File: config.mk
export PLATFORM = asap7
export DESIGN_NAME = spi_dual_cs_master
export DESIGN_NICKNAME = d
export VERILOG_FILES = /design/src/rtl/spi_dual_cs_master.sv
export SDC_FILE = /design/constraint.sdc
export NUM_CORES = 1
export LEC_CHECK = 0
export BUFFER_PORTS_ARGS = -buffer_cell BUFx2_ASAP7_75t_R
export CORE_MARGIN = 1
export CORE_UTILIZATION = 26
export CORNER = WC
export CTS_CLUSTER_DIAMETER = 30
export DETAILED_ROUTE_END_ITERATION = 8
export PLACE_DENSITY = 0.42
export SYNTH_ARGS = -nofsm -noshare
export SYNTH_HDL_FRONTEND = slang
export SYNTH_SLANG_ARGS = --single-unit
File: constraint.sdc
# times in ps, capacitances in fF
create_clock -name clk -period 1180 [get_ports clk]
set_input_delay 59 -clock clk [delete_from_list [all_inputs] [get_ports clk]]
set_output_delay 59 -clock clk [all_outputs]
set_load 1 [all_outputs]
File: src/rtl/spi_dual_cs_master.sv
// spi_dual_cs_master: mode-0 SPI initiator, 8-bit address frame on spi_cs_addr then 16-bit data frame on spi_cs_data; `define ADDR_SKIP_EN to reuse a repeated address frame
module spi_dual_cs_master #(
  parameter int HALF_DIV = 2,
  parameter int CS_SETUP = 2,
  parameter int CS_GAP   = 2
) (
  input  logic        clk,
  input  logic        rst,
  input  logic        cmd_valid,
  output logic        cmd_ready,
  input  logic        cmd_rw,
  input  logic [6:0]  cmd_addr,
  input  logic [15:0] cmd_wdata,
  output logic        rsp_valid,
  output logic [15:0] rsp_rdata,
  output logic        busy,
  output logic        spi_scl,
  output logic        spi_sdi,
  output logic        spi_cs_addr,
  output logic        spi_cs_data,
  input  logic        spi_sdo
);
  typedef enum logic [3:0] {
    IDLE, A_SETUP, A_SHIFT, A_HOLD, A_GAP, D_SETUP, D_SHIFT, D_HOLD, D_GAP, DONE
  } state_t;
  localparam logic [15:0] SETUP_END = 16'(CS_SETUP - 1);
  localparam logic [15:0] HIGH_END  = 16'(HALF_DIV - 1);
  localparam logic [15:0] BIT_END   = 16'(2 * HALF_DIV - 1);
  localparam logic [15:0] GAP_END   = 16'(CS_GAP - 1);
  state_t      r_state;
  logic [15:0] r_cnt, r_tx, r_rx, r_wdata, r_rdata;
  logic [3:0]  r_bit;
  logic        r_rw, r_scl, r_sdi, r_cs_a, r_cs_d, r_busy, r_rsp;
  logic        w_accept, w_skip;
  logic [3:0]  w_last_bit;
  logic [7:0]  w_abyte;
  logic [15:0] w_wdata;
`ifdef ADDR_SKIP_EN
  logic [7:0]  r_last_addr;
  logic        r_last_ok;
  assign w_skip = r_last_ok && (w_abyte == r_last_addr);
`else
  assign w_skip = 1'b0;
`endif
  assign cmd_ready   = (r_state == IDLE) && !rst;
  assign w_accept    = cmd_valid && cmd_ready;
  assign w_abyte     = {cmd_rw, cmd_addr};
  assign w_wdata     = cmd_rw ? 16'h0000 : cmd_wdata;
  assign w_last_bit  = (r_state == D_SHIFT) ? 4'd15 : 4'd7;
  assign rsp_valid   = r_rsp;
  assign rsp_rdata   = r_rdata;
  assign busy        = r_busy;
  assign spi_scl     = r_scl;
  assign spi_sdi     = r_sdi;
  assign spi_cs_addr = r_cs_a;
  assign spi_cs_data = r_cs_d;
  // frame sequencer: every output is registered and set on the edge that enters the state it belongs to
  always_ff @(posedge clk) begin
    if (rst) begin
      r_state <= IDLE;
      r_cnt   <= '0;
      r_bit   <= '0;
      r_tx    <= '0;
      r_rx    <= '0;
      r_wdata <= '0;
      r_rdata <= '0;
      r_rw    <= 1'b0;
      r_scl   <= 1'b0;
      r_sdi   <= 1'b0;
      r_cs_a  <= 1'b1;
      r_cs_d  <= 1'b1;
      r_busy  <= 1'b0;
      r_rsp   <= 1'b0;
`ifdef ADDR_SKIP_EN
      r_last_addr <= '0;
      r_last_ok   <= 1'b0;
`endif
    end else begin
      r_rsp <= 1'b0;
      case (r_state)
        IDLE: if (w_accept) begin
          r_rw    <= cmd_rw;
          r_wdata <= w_wdata;
          r_busy  <= 1'b1;
          r_cnt   <= '0;
          r_bit   <= '0;
`ifdef ADDR_SKIP_EN
          r_last_addr <= w_abyte;
          r_last_ok   <= 1'b1;
`endif
          if (w_skip) begin
            r_state <= D_SETUP;
            r_cs_d  <= 1'b0;
            r_tx    <= w_wdata;
            r_sdi   <= w_wdata[15];
          end else begin
            r_state <= A_SETUP;
            r_cs_a  <= 1'b0;
            r_tx    <= {w_abyte, 8'h00};
            r_sdi   <= cmd_rw;
          end
        end
        A_SETUP, D_SETUP: if (r_cnt == SETUP_END) begin
          r_cnt   <= '0;
          r_scl   <= 1'b1;
          r_state <= (r_state == A_SETUP) ? A_SHIFT : D_SHIFT;
          if (r_state == D_SETUP) r_rx <= {r_rx[14:0], spi_sdo};
        end else begin
          r_cnt <= r_cnt + 16'd1;
        end
        A_SHIFT, D_SHIFT: if (r_cnt == HIGH_END) begin
          r_cnt <= r_cnt + 16'd1;
          r_scl <= 1'b0;
          r_tx  <= {r_tx[14:0], 1'b0};
          r_sdi <= r_tx[14];
        end else if (r_cnt == BIT_END) begin
          r_cnt <= '0;
          if (r_bit == w_last_bit) begin
            r_bit   <= '0;
            r_state <= (r_state == A_SHIFT) ? A_HOLD : D_HOLD;
          end else begin
            r_bit <= r_bit + 4'd1;
            r_scl <= 1'b1;
            if (r_state == D_SHIFT) r_rx <= {r_rx[14:0], spi_sdo};
          end
        end else begin
          r_cnt <= r_cnt + 16'd1;
        end
        A_HOLD, D_HOLD: if (r_cnt == GAP_END) begin
          r_cnt <= '0;
          if (r_state == A_HOLD) begin
            r_cs_a  <= 1'b1;
            r_state <= A_GAP;
          end else begin
            r_cs_d  <= 1'b1;
            r_state <= D_GAP;
          end
        end else begin
          r_cnt <= r_cnt + 16'd1;
        end
        A_GAP: if (r_cnt == GAP_END) begin
          r_cnt   <= '0;
          r_cs_d  <= 1'b0;
          r_tx    <= r_wdata;
          r_sdi   <= r_wdata[15];
          r_state <= D_SETUP;
        end else begin
          r_cnt <= r_cnt + 16'd1;
        end
        D_GAP: if (r_cnt == GAP_END) begin
          r_cnt   <= '0;
          r_rsp   <= 1'b1;
          r_state <= DONE;
          if (r_rw) r_rdata <= r_rx;
        end else begin
          r_cnt <= r_cnt + 16'd1;
        end
        DONE: begin
          r_busy  <= 1'b0;
          r_state <= IDLE;
        end
        default: r_state <= IDLE;
      endcase
    end
  end
endmodule
; ---- Word level (Yosys, flattened, before mapping)
; Cells that the tools add are included.
[classes]
reduce_logical = 27
eq_ne = 28
n_addsub = 2
muxes = 55
n_bitwise = 1
n_mul = 0
magnitude_cmp = 0
n_div = 0
shifts = 0
[ops]
columns = operator, n
row1 = $mux W16, 11
row2 = $mux W4, 14
row3 = $pmux W16 S3, 1
row4 = $mux W15, 3
row5 = $pmux W15 S3, 1
row6 = $pmux W16 S2, 1
row7 = $ne A2 B2 Y1 const B, 14
row8 = $pmux W4 S6, 1
row9 = $reduce_and A4 Y1, 5
row10 = $add A16 B1 Y16 const B, 1
row11 = $eq A16 B1 Y1 const B, 1
row12 = $eq A16 B2 Y1 const B, 1
row13 = $eq A4 B3 Y1 const B, 4
row14 = $mux W1, 15
row15 = $reduce_bool A2 Y1, 5
row16 = $eq A4 B2 Y1 const B, 2
row17 = $eq A4 B4 Y1 const B, 2
row18 = $pmux W1 S2, 4
row19 = $pmux W4 S2, 1
row20 = $reduce_and A8 Y1, 1
row21 = $reduce_or A2 Y1, 4
row22 = $reduce_and A7 Y1, 1
row23 = $mux W3, 2
row24 = $ne A3 B3 Y1 const B, 2
row25 = 12 further kinds, 16
[word_totals]
input_bits = 28
mem_bits_rw = 0
mem_count = 0
latchBits = 0
regBits = 94
romBits = 0

; ---- Longest topological paths before layout
; Gate-level depths: netlist (run 1).
[logic_depth]
word_depth = 7
mapped_depth = 10
ltp_nobuf = 6

; ---- Worst setup path before layout (run 1)
; No wires, ideal clock.
[synth_timing]
path_kind = register to register
from = register r_bit[1]
to = register r_rx[3]
synth_period_minus_slack_ps = 518.9
required_ps = 1153.2
setup_ps = 26.8
path_stages_with_launch = 10
setup_slack_ps = 661.1
arrival_time_ps = 492.1
path_cell_list = DFFHQNx1 > OR4x1 > OR5x1 > OA211x2 > OA211x2 > BUFx6f > BUFx12f > NAND2x1 > OA211x2 > BUFx6f
[synth_via]
elab_chain_len = 3
[synth_rtl]
columns = item, line
row1 = "start, declared", 32  ; logic [3:0] r_bit;
row2 = "start signal, assigned", 122  ; r_bit <= r_bit + 4'd1;
row3 = $eq A4 B4 Y1, 118  ; if (r_bit == w_last_bit) begin
row4 = $ne A2 B2 Y1 (no line), -
row5 = $reduce_and A7 Y1 (no line), -
row6 = "end signal, assigned", 107  ; if (r_state == D_SETUP) r_rx <= {r_rx[14:0], spi_sdo};
row7 = "end signal, assigned", 124  ; if (r_state == D_SHIFT) r_rx <= {r_rx[14:0], spi_sdo};
row8 = "end, declared", 31  ; logic [15:0] r_cnt, r_tx, r_rx, r_wdata, r_rdata;
; No other way between the ends.
; A chain may end at the register's enable or synchronous reset.

; ---- Worst setup path in the final report (run 1)
[layout_timing]
from = register r_state[3]
to = register r_sdi, in the netlist spi_sdi
[layout_via]
elab_chain_len = 5
elab_cells_between_ends = 13
cone_classes = eq/ne (6) / mux (1) / reduce/logical (6)
[layout_rtl]
columns = item, line
row1 = "start, declared", 30  ; state_t r_state;
row2 = "start signal, assigned", 106  ; r_state <= (r_state == A_SETUP) ? A_SHIFT : D_SHIFT;
row3 = "start signal, assigned", 120  ; r_state <= (r_state == A_SHIFT) ? A_HOLD : D_HOLD;
row4 = $logic_not A4 Y1, "45, 80"
row5 = $logic_and A1 B1 Y1, 45  ; assign cmd_ready = (r_state == IDLE) && !rst;
row6 = $logic_and A1 B1 Y1, 46  ; assign w_accept = cmd_valid && cmd_ready;
row7 = $ne A2 B2 Y1 (no line), -
row8 = $reduce_and A4 Y1 (no line), -
row9 = "end signal, assigned", 95  ; r_sdi <= w_wdata[15];
row10 = "end signal, assigned", 100  ; r_sdi <= cmd_rw;
row11 = "end signal, assigned", 115  ; r_sdi <= r_tx[14];
row12 = "end, declared", 33  ; logic r_rw, r_scl, r_sdi, r_cs_a, r_cs_d, r_busy, r_rsp;
; Parallel ways exist; a longest one is shown, timed or not.

==> results of run 1 <==
==> routing by layer <==
metal / part of all wire [%] / global-route usage [%]
M5: 3.6 / 1.46
M4: 6.7 / 1.79
M6: 0 / 0
M2: 45 / 11.4
M7: 0 / 0
M3: 44 / 8.19
==> worst max-delay path: stages (launching register included) <==
cell	delay [ps]
DFFHQNx1_ASAP7_75t_R	147
INVx1_ASAP7_75t_R	64
OR4x1_ASAP7_75t_R	68
BUFx2_ASAP7_75t_R	81
NAND2x1_ASAP7_75t_R	47
AO221x1_ASAP7_75t_R	44
BUFx2_ASAP7_75t_R	101
OR2x2_ASAP7_75t_R	66
OA211x2_ASAP7_75t_R	38
==> sequential cells by signal, summed over array words and instances (netlist names) <==
register	cells
busy	1
r_bit	4
r_cnt	16
r_rw	1
r_rx	16
r_state	4
r_tx	15
r_wdata	16
rsp_rdata	16
rsp_valid	1
spi_cs_addr	1
spi_cs_data	1
spi_scl	1
spi_sdi	1
==> area by class of cell <==
cell class	instances	area, um2	area share [%]
clock buffer	13	1.21	1.69
sequential	94	27.4	38.4
inverter	52	2.29	3.20
multi-input combinational	321	32.8	45.9
timing repair buffer	55	4.01	5.61
tap	120	3.50	4.90
clock inverter	3	0.248	0.347
==> power by group through the flow <==
stage	sequential (mW)	clock [mW]	combinational (mW)
after global placement	0.0996	0	0.0704
final	0.0961	0.0391	0.0703
after CTS	0.0961	0.0403	0.0710
after global routing	0.0966	0.0427	0.0749
after detailed placement	0.0994	0	0.0707
after floorplan	0.0973	0	0.0736
==> worst paths after layout <==
path | to | startpoint | cells after the start
hold / removal | r_wdata[4]$_SDFFE_PP0P_ | cmd_wdata[4] | 3
setup reg to reg | spi_sdi$_SDFFE_PP0P_ | r_state[3]$_SDFFE_PP0P_ | 8
hold reg to reg | busy$_SDFFE_PP0P_ | busy$_SDFFE_PP0P_ | 1
setup / recovery | spi_sdi$_SDFFE_PP0P_ | r_state[3]$_SDFFE_PP0P_ | 8
==> metrics by stage <==
| stage | setup slack, ps | cells |
|---|---|---|
| 2_1_floorplan | 661 | 549 |
| 3_3_place_gp | 478 | 642 |
| 3_5_place_dp | 472 | 642 |
| 4_1_cts | 499 | 658 |
| 5_1_grt | 471 | 658 |
| 6_report | 499 | 658 |
==> layout by cell type, fill, tap and decap left out, types with 3 or more instances in the layout <==
| cell | synthesis | final |
|---|---|---|
| AND2x2_ASAP7_75t_R | 17 | 17 |
| AND3x1_ASAP7_75t_R | 33 | 33 |
| AND4x1_ASAP7_75t_R | 13 | 13 |
| AND5x1_ASAP7_75t_R | 3 | 3 |
| AO21x1_ASAP7_75t_R | 25 | 25 |
| AOI211x1_ASAP7_75t_R | 5 | 5 |
| BUFx2_ASAP7_75t_R | 57 | 59 |
| BUFx4_ASAP7_75t_R | 0 | 9 |
| DFFHQNx1_ASAP7_75t_R | 94 | 94 |
| INVx1_ASAP7_75t_R | 52 | 51 |
| NAND2x1_ASAP7_75t_R | 57 | 57 |
| NOR2x1_ASAP7_75t_R | 28 | 28 |
| OA211x2_ASAP7_75t_R | 50 | 50 |
| OA21x2_ASAP7_75t_R | 25 | 25 |
| OAI21x1_ASAP7_75t_R | 5 | 5 |
| OAI22x1_ASAP7_75t_R | 15 | 15 |
| OR2x2_ASAP7_75t_R | 11 | 11 |
| OR3x1_ASAP7_75t_R | 8 | 8 |
| OR4x1_ASAP7_75t_R | 6 | 6 |
| OR5x1_ASAP7_75t_R | 5 | 5 |
| XOR2x2_ASAP7_75t_R | 6 | 6 |
==> cells by family (layout without fill, tap and decap cells) <==
logic type             count (synthesis)  in the layout  synth area share (%)
AO/OA/AOI/OAI                        132            132                  21.6
XOR/XNOR                               6              6                  1.37
buffers and inverters                134            123                  14.6
flip-flops                            94             94                  38.9
AND/OR/NAND/NOR                      183            183                  23.6
==> synthesized netlist by cell type (6+ instances only) <==
library cell	n
INVx1_ASAP7_75t_R	52
XOR2x2_ASAP7_75t_R	6
NAND2x1_ASAP7_75t_R	57
AND3x1_ASAP7_75t_R	33
OR4x1_ASAP7_75t_R	6
AO21x1_ASAP7_75t_R	25
OA211x2_ASAP7_75t_R	50
AND4x1_ASAP7_75t_R	13
BUFx6f_ASAP7_75t_R	19
AND2x2_ASAP7_75t_R	17
OR2x2_ASAP7_75t_R	11
DFFHQNx1_ASAP7_75t_R	94
NOR2x1_ASAP7_75t_R	28
OAI22x1_ASAP7_75t_R	15
OA21x2_ASAP7_75t_R	25
OR3x1_ASAP7_75t_R	8
BUFx2_ASAP7_75t_R	57
==> metrics.log, run 1 <==
INFO  metric report.final.setup_viol = 0
INFO  metric dieHeight = 18.5 um
INFO  metric static-leakage-power = 902 nW
INFO  metric synth_top_flop_cell = DFFHQNx1_ASAP7_75t_R
INFO  metric share_seq_of_total_power = 46.8%
INFO  metric initial_core_utilization = about a quarter
INFO  metric clock_tree.buffer_depth = 2
INFO  metric layout_worst_path_cycle_share = between 50 and 60%
INFO  metric chipWidth = 18.5 um
INFO  metric area_growth_syn_to_layout = 1.43%
INFO  metric worst_setup_hold_path_clk_slew = 43 ps
INFO  metric drt_first_iter_violations = 155
INFO  metric via_count = 4366
INFO  metric grtUsageTotal = between 4 and 5%
INFO  metric n_antenna_cell = 0
INFO  metric tritoncts_num_sinks = 94
INFO  metric crit_fanout = 30
INFO  metric via_per_inst = around 6.6
INFO  metric combinationalPowerShare = about a third
INFO  metric yosysWarnings = 1
INFO  metric grt_start_max_net_pins = 43
INFO  metric synth.net_count = 577
INFO  metric finalHoldWorstSlack = 14.0 ps
INFO  metric power_switching_share = 34.7%
INFO  metric die-area = 341 um2
INFO  metric netlist.top_cell.by_area = DFFHQNx1_ASAP7_75t_R
INFO  metric layout_utilization = 26.9%
INFO  metric core_region_area = 266 um2
INFO  metric synth-seq-cells = 94
INFO  metric cts-resized-gates = 0
INFO  metric ys_async_sr_fraction = 0%
INFO  metric post_synth_inst_count = 549
INFO  metric max_freq = 1470 MHz
INFO  metric power = 0.205 mW
INFO  metric worstPathArrival = ~760 ps
INFO  metric power_density = 2880 nW/um2
INFO  metric drt-m2-wl = 583 um
INFO  metric grt_pass1_wl = 2030 um
INFO  metric critical_path_class = reg2reg
INFO  metric timing.critical_path.to_type = flip-flop
INFO  metric netlist_area = 70.4 um2
INFO  metric final_hold_viol_count = 0
INFO  metric timing.setup.tns = 0 ps
INFO  metric vias_in_the_first_global_route = 4103
INFO  metric post_synth_num_cell_types = 30
INFO  metric cell_internal_pwr = approximately 0.13 mW
INFO  metric num_io_pins = 51
INFO  metric switchingPower = 0.0712 mW
INFO  metric max_cap_viol_count = 0
INFO  metric seq_area_frac_synth = 38.9%
INFO  metric route.final.wire_length = 1290 um
INFO  metric wl_per_cell = 1.97 um
INFO  metric final_max_slew_viol_count = 0
INFO  metric design.final.nets = between 500 and 600
INFO  metric gp_congestion = 0.520
INFO  metric cts_setup_buffers = 0
INFO  metric tritoncts_clock_tree = done
INFO  metric cells_taking_the_most_area_after_synthesis = DFFHQNx1_ASAP7_75t_R, OA211x2_ASAP7_75t_R, NAND2x1_ASAP7_75t_R
INFO  metric worst-endpoint-required = between 1000 and 1500 ps
INFO  metric fp-row-count = 60
INFO  metric grt_overflow_total = 0
INFO  metric max_transition_margin = a little under a third
INFO  metric hpwlAfterDp = 878 um
INFO  metric cts-buffers-inserted = 9
INFO  metric layout-drive-gt1-share = 34.2%
INFO  metric synth_top_cell_area_share = between 30% and 40%
INFO  metric m3_wl = about 580 um
INFO  metric result_of_the_run = complete, no violations
INFO  metric worst_hold_path_type = in2reg
INFO  metric htree_levels = 3
INFO  metric fin_area = 71.4 um2
INFO  metric drt_drc_violations_left = 0
INFO  metric fin_worst_skew = 7.70 ps
INFO  metric fill_cells = 1209
INFO  metric dr_wl_m4 = 87 um
INFO  metric detailedRoute.firstPassIterationCount = 4
INFO  metric dpl_cell_area = about 70 um2
INFO  metric max-vdd-ir-drop = 0.777 mV
INFO  metric worst-slew-pin-transition = 220 ps
INFO  metric start_kind = flip-flop
INFO  metric root_buffer = BUFx4_ASAP7_75t_R
INFO  metric synth_area_per_cell = ~0.13 um2
INFO  metric antenna_left = 0
INFO  metric rsz0062_at_grt = false
INFO  metric place.port_buffers = 50
INFO  metric clkPwrFrac = a little under a fifth
INFO  metric clk-insertion-delay-late = 97 ps
INFO  metric cts-hold-fix-buffers = 0
INFO  metric ff2ff_setup_slack = 499 ps
INFO  metric period_minus_slack = ~680 ps
Note: power is estimated with default switching activity, not from simulation.
==> inputs of run 2 (changes only) <==
--- a/config.mk
+++ b/config.mk
@@ -11,7 +11,7 @@
 export CORNER = WC
 export CTS_CLUSTER_DIAMETER = 30
 export DETAILED_ROUTE_END_ITERATION = 8
-export PLACE_DENSITY = 0.42
+export PLACE_DENSITY = 0.43
 export SYNTH_ARGS = -nofsm -noshare
 export SYNTH_HDL_FRONTEND = slang
 export SYNTH_SLANG_ARGS = --single-unit
==> constraint.sdc (replaced) <==
# times in ps, capacitances in fF
create_clock -name clk -period 555 [get_ports clk]
set_input_delay 27.75 -clock clk [delete_from_list [all_inputs] [get_ports clk]]
set_output_delay 27.75 -clock clk [all_outputs]
set_load 1 [all_outputs]
==> run 2 against run 1 <==
Against the previous run: non-clock buffer count up 57; via count up 5.6%; total power up 130%; clock-buffer cell count down 3; sequential cell count unchanged; critical path depth down 1; worst hold slack worse by 12 ps; largest cell class unchanged; largest power group unchanged.
==> metrics.log, run 2 (synthesis gave the netlist of run 1 again) <==
INFO  metric worst-slew-pin-transition = 183 ps
INFO  metric antenna_left = 0
INFO  metric place.port_buffers = 50
INFO  metric max_freq = 1960 MHz
INFO  metric htree_levels = 3
INFO  metric final_hold_viol_count = 0
INFO  metric final_critical_path_setup_slack = 44.7 ps
INFO  metric route.final.wire_length = 1320 um
INFO  metric fp-row-count = 60
INFO  metric fin_worst_skew = 7.75 ps
INFO  metric drt_first_iter_violations = 145
INFO  metric tritoncts_clock_tree = done
INFO  metric worstPathArrival = between 500 and 600 ps
INFO  metric fin_area = a little under 80 um2
INFO  metric timing.setup.tns = 0 ps
INFO  metric initial_core_utilization = approximately a quarter
INFO  metric cts-resized-gates = 0
INFO  metric max_cap_viol_count = 0
INFO  metric rsz0062_at_grt = false
INFO  metric tritoncts_num_sinks = 94
INFO  metric result_of_the_run = complete, no violations
INFO  metric dieHeight = about 18 um
INFO  metric vias_in_the_first_global_route = 4258
INFO  metric critPathMaxStageDelay = 106 ps
INFO  metric start_kind = flip-flop
INFO  metric cp_cell_sequence = OR4x1 > OR5x1 > OA211x2 > OA211x2 > BUFx6f > NAND2x1 > OA211x2
INFO  metric grt_overflow_total = 0
INFO  metric die-area = 341 um2
INFO  metric crit_fanout = 32
INFO  metric num_io_pins = 51
INFO  metric grt_start_max_net_pins = 78
INFO  metric design.final.nets = 618
INFO  metric cts-buffers-inserted = 9
INFO  metric root_buffer = BUFx4_ASAP7_75t_R
INFO  metric final_max_slew_viol_count = 0
INFO  metric worst-endpoint-required = 634 ps
INFO  metric detailedRoute.firstPassIterationCount = 4
INFO  metric period_minus_slack = 510 ps
INFO  metric cts_setup_buffers = 0
INFO  metric critical_path.most_common_cell = OA211x2_ASAP7_75t_R
INFO  metric max-vdd-ir-drop = 1.75 mV
INFO  metric power_density = 6140 nW/um2
INFO  metric dpl_cell_area = 71.6 um2
INFO  metric via_per_inst = 6.45
INFO  metric timing.critical_path.to_type = flip-flop
INFO  metric chipWidth = 18.5 um
INFO  metric clk-insertion-delay-late = 101 ps
INFO  metric worst_setup_hold_path_clk_slew = 48 ps
INFO  metric drt_drc_violations_left = 0
INFO  metric gp_congestion = 0.535
INFO  metric wl_per_cell = roughly 1.8 um
INFO  metric clock_tree.buffer_depth = 2
INFO  metric power = 0.474 mW
INFO  metric report.final.setup_viol = 0
INFO  metric n_antenna_cell = 0
INFO  metric layout_worst_path_cycle_share = 91.9%
INFO  metric grt_pass1_wl = 2100 um
INFO  metric crit_buf_inv = 1
INFO  metric drt-m2-wl = approximately 620 um
INFO  metric grtUsageTotal = under 10%
INFO  metric area_growth_syn_to_layout = 9.59%
INFO  metric critical-path-top-delay-family = simple AND/OR/NAND/NOR gates
INFO  metric static-leakage-power = 992 nW
INFO  metric critical_path_class = reg2reg
INFO  metric hpwlAfterDp = between 900 and 1000 um
INFO  metric dr_wl_m4 = 71 um
INFO  metric pre_cts_ws = between 50 and 60 ps
INFO  metric worst_hold_path_type = in2reg
INFO  metric layout-drive-gt1-share = 40.5%
INFO  metric max_transition_margin = 42.8%
INFO  metric via_count = 4611
INFO  metric worst_path_max_delay_cell = DFFHQNx1_ASAP7_75t_R
INFO  metric core_region_area = 266 um2
INFO  metric layout_commonest_cell = BUFx2_ASAP7_75t_R
INFO  metric m3_wl = just under 600 um
INFO  metric most-common-layout-cells = BUFx2_ASAP7_75t_R, DFFHQNx1_ASAP7_75t_R, NAND2x1_ASAP7_75t_R
[run 2: cell types whose count changed in the layout (fill, tap and decap cells not counted), sizes merged]
cell and change:
BUF +54, CKINVDC +3
[run 2: cell type report]
| class | instances | area, um2 |
|---|---|---|
| clock buffers | 10 | 1.36 |
| clock inverters | 6 | 1.33 |
| fillers | 1201 | 189 |
| inverters | 52 | 2.29 |
| multi-input cells | 321 | 32.8 |
| flip-flops and latches | 94 | 27.4 |
| well taps | 120 | 3.50 |
| repair buffers | 112 | 8.53 |
[run 2: path summary, 6_finish.rpt]
path / startpoint / endpoint / slack (ps) / cells past startpoint
worst max-delay path: r_bit[2]$_SDFFE_PP0P_ / r_rx[2]$_SDFFE_PP0P_ / 45 / 7
worst min-delay path: rst / r_bit[2]$_SDFFE_PP0P_ / 2 / 3
worst max register to register: r_bit[2]$_SDFFE_PP0P_ / r_rx[2]$_SDFFE_PP0P_ / 45 / 7
worst min register to register: busy$_SDFFE_PP0P_ / busy$_SDFFE_PP0P_ / 88 / 1
[run 2: per-layer routing]
metal	global-route usage [%]	up-vias	share of wire, %
M7	0	-	0
M6	0	0	0
M5	1.67	0	3.9
M4	1.56	43	5.4
M3	8.25	169	44
M2	12.0	2482	47
M1	-	1917	-
[run 2: worst min-delay path: cells and delay by family]
| family | cells | cell delay [ps] |
|---|---|---|
| compound gates | 1 | 24 |
| buf+inv | 2 | 75 |
[run 2: stage by stage]
stage               utilization [%]  hold slack, ps  instances
finish                         29.0            2.49        715
CTS                            28.7          0.0675        705
global route                   29.0           0.101        715
global placement               26.9            88.1        660
detailed placement             26.9            88.4        660
floorplan                         -            54.5        549
[run 2: where the power goes]
part           total, mW  internal [mW]  switching [mW]
Combinational      0.166         0.0762          0.0895
Sequential         0.201          0.187          0.0132
Clock              0.106         0.0440          0.0623
[run 2: repair_timing]
item | CTS | global route
hold endpoints to repair | 32 | 10
setup endpoints to repair | 0 | 0
hold buffers | 29 | 10
==> inputs of run 3 (changes only) <==
--- a/config.mk
+++ b/config.mk
@@ -11,7 +11,7 @@
 export CORNER = WC
 export CTS_CLUSTER_DIAMETER = 30
 export DETAILED_ROUTE_END_ITERATION = 8
-export PLACE_DENSITY = 0.43
+export PLACE_DENSITY = 0.42
 export SYNTH_ARGS = -nofsm -noshare
 export SYNTH_HDL_FRONTEND = slang
 export SYNTH_SLANG_ARGS = --single-unit
==> constraint.sdc (replaced) <==
# times in ps, capacitances in fF
create_clock -name clk -period 630 [get_ports clk]
set_input_delay 31.5 -clock clk [delete_from_list [all_inputs] [get_ports clk]]
set_output_delay 31.5 -clock clk [all_outputs]
set_load 1 [all_outputs]
==> run 3 against run 2 <==
Against the previous run: clock skew rose by 0.45 ps; die area is the same; worst setup slack gained 45 ps; design area shrank 2.6%; non-clock buffer count shrank 25; clock power shrank 13%; combinational power down 18%; clock-buffer cell count is 1 higher; fmax shrank 5.5%; first-iteration DRC count decreased by 48%; worst hold slack gained 4.1 ps; largest power group unchanged; highest routed layer unchanged.
==> metrics.log, run 3 (synthesis gave the netlist of run 1 again) <==
INFO  metric via_per_inst = roughly 6.6
INFO  metric n_antenna_cell = 0
INFO  metric drt_first_iter_violations = between 70 and 80
INFO  metric detailedRoute.firstPassIterationCount = 5
INFO  metric clk-insertion-delay-late = 102 ps
INFO  metric worst_setup_hold_path_clk_slew = 46 ps
INFO  metric static-leakage-power = 956 nW
INFO  metric cts-resized-gates = 0
INFO  metric wl_per_cell = between 1.5 and 2 um
INFO  metric antenna_left = 0
INFO  metric max_transition_margin = 43.0%
INFO  metric crit_fanout = 10
INFO  metric place_inst = 648
INFO  metric power = 0.407 mW
INFO  metric worst_hold_path_type = in2reg
INFO  metric cts_setup_buffers = 0
INFO  metric drt_drc_violations_left = 0
INFO  metric drt-m2-wl = about 570 um
INFO  metric worst_path_max_delay_cell = DFFHQNx1_ASAP7_75t_R
INFO  metric via_count = 4532
INFO  metric startpoint_of_the_worst_setup_timing_path = r_state[0]$_SDFFE_PP0P_
INFO  metric grt_pass1_wl = 2080 um
INFO  metric fill_cells = roughly 1200
INFO  metric m3_wl = between 500 and 600 um
INFO  metric gp_congestion = 0.531
INFO  metric start_kind = flip-flop
INFO  metric hpwlAfterDp = 884 um
INFO  metric power_density = 5420 nW/um2
INFO  metric design.final.nets = ~590
INFO  metric root_buffer = BUFx4_ASAP7_75t_R
INFO  metric worst-slew-pin-transition = about 180 ps
INFO  metric final_hold_viol_count = 0
INFO  metric fin_worst_skew = 8.20 ps
INFO  metric num_io_pins = between 50 and 60
INFO  metric finalNonFillerCells = 690
INFO  metric worstPathArrival = just over 600 ps
INFO  metric cp_cell_sequence = BUFx2 > AND4x1 > OA21x2 > OR3x1 > OR5x1 > XOR2x2 > AND2x2
INFO  metric layout_commonest_cell = DFFHQNx1_ASAP7_75t_R
INFO  metric worst-endpoint-required = 709 ps
INFO  metric place.port_buffers = 50
INFO  metric fp-row-count = 60
INFO  metric report.final.setup_viol = 0
INFO  metric initial_core_utilization = 26.5%
INFO  metric final_max_slew_viol_count = 0
INFO  metric grtUsageTotal = 4.69%
INFO  metric dieHeight = 18.5 um
INFO  metric rsz0062_at_grt = false
INFO  metric layout-drive-gt1-share = 37.9%
INFO  metric chipWidth = 18.5 um
INFO  metric die-area = 341 um2
INFO  metric tritoncts_clock_tree = done
INFO  metric critical_path_class = reg2reg
INFO  metric layout_worst_path_cycle_share = 85.7%
INFO  metric finalHoldWorstSlack = 6.61 ps
INFO  metric period_minus_slack = 540 ps
INFO  metric cts-hold-fix-buffers = 19
INFO  metric max_freq = 1850 MHz
INFO  metric most-common-layout-cells = DFFHQNx1_ASAP7_75t_R, BUFx2_ASAP7_75t_R, NAND2x1_ASAP7_75t_R
INFO  metric timing.critical_path.to_type = flip-flop
INFO  metric grt_overflow_total = 0
INFO  metric max-vdd-ir-drop = 1.67 mV
INFO  metric htree_levels = 3
INFO  metric area_growth_syn_to_layout = 6.69%
INFO  metric grt_start_max_net_pins = 78
INFO  metric max_cap_viol_count = 0
INFO  metric tritoncts_num_sinks = 94
INFO  metric core_region_area = 266 um2
INFO  metric highest_metal_layer_used_by_the_detailed_router = M5
INFO  metric vias_in_the_first_global_route = 4209
INFO  metric result_of_the_run = complete, no violations
INFO  metric dr_wl_m4 = 90 um
INFO  metric clock_tree.buffer_depth = 2
INFO  metric critPathMaxStageDelay = 120 ps
INFO  metric holdCritStartpoint = rst
INFO  metric route.final.wire_length = 1300 um
INFO  metric cts-buffers-inserted = 9
INFO  metric timing.setup.tns = 0 ps
INFO  metric reg_to_reg_startpoint = r_state[0]$_SDFFE_PP0P_
==> run 3: cell count changes in the layout (fill, tap and decap cells not counted) <==
| cell | delta |
|---|---|
| BUFx6f_ASAP7_75t_R | -3 |
| INVx3_ASAP7_75t_R | +1 |
| BUFx2_ASAP7_75t_R | -23 |
| INVx6_ASAP7_75t_R | -2 |
| BUFx5_ASAP7_75t_R | +1 |
| BUFx4f_ASAP7_75t_R | +1 |
==> run 3: worst paths after layout <==
check                                         endpoint  slack [ps]  cells after the start
worst max-delay path            r_cnt[15]$_SDFFE_PP0P_          90                      7
worst min-delay path             r_bit[2]$_SDFFE_PP0P_           7                      3
worst max register to register  r_cnt[15]$_SDFFE_PP0P_          90                      7
worst min register to register       busy$_SDFFE_PP0P_          88                      1
==> run 3: per-stage QoR <==
step / cell area (um2) / setup WS, ps / utilization, %
5_1_grt: 75.1 / 73.5 / 28.3
6_report: 75.1 / 90.2 / 28.3
3_5_place_dp: 70.6 / 100 / 26.5
4_1_cts: 74.6 / 92.7 / 28.1
2_1_floorplan: 70.4 / 111 / -
3_3_place_gp: 70.6 / 101 / 26.5
==> run 3: final cells by class <==
cell class              instances  area [um2]  share of cell area [%]
clock buffers                  11        1.47                    1.96
flip-flops and latches         94        27.4                    36.5
repair buffers                 87        6.53                    8.69
multi-input cells             321        32.8                    43.6
well taps                     120        3.50                    4.66
inverters                      52        2.29                    3.05
clock inverters                 5        1.17                    1.55
==> run 3: per-layer routing <==
layer	vias up	GRT usage, %
M5	0	1.38
M4	42	1.86
M3	187	8.61
M6	0	0
M7	-	0
M2	2436	11.2
M1	1867	-
==> run 3: power breakdown <==
part	internal (mW)	switching (mW)	leakage, nW
registers	0.165	0.0130	243
clock network	0.0395	0.0531	35.6
logic	0.0604	0.0751	677
==> run 3: critical path: cells and delay by family, from the launching register on <==
| family | cells | cell delay (ps) |
|---|---|---|
| DFF | 1 | 120 |
| xor gates and xnor gates | 1 | 55 |
| and+or+nand+nor | 4 | 240 |
| buffers and inverters | 1 | 57 |
| AOI/OAI and AO/OA | 1 | 44 |
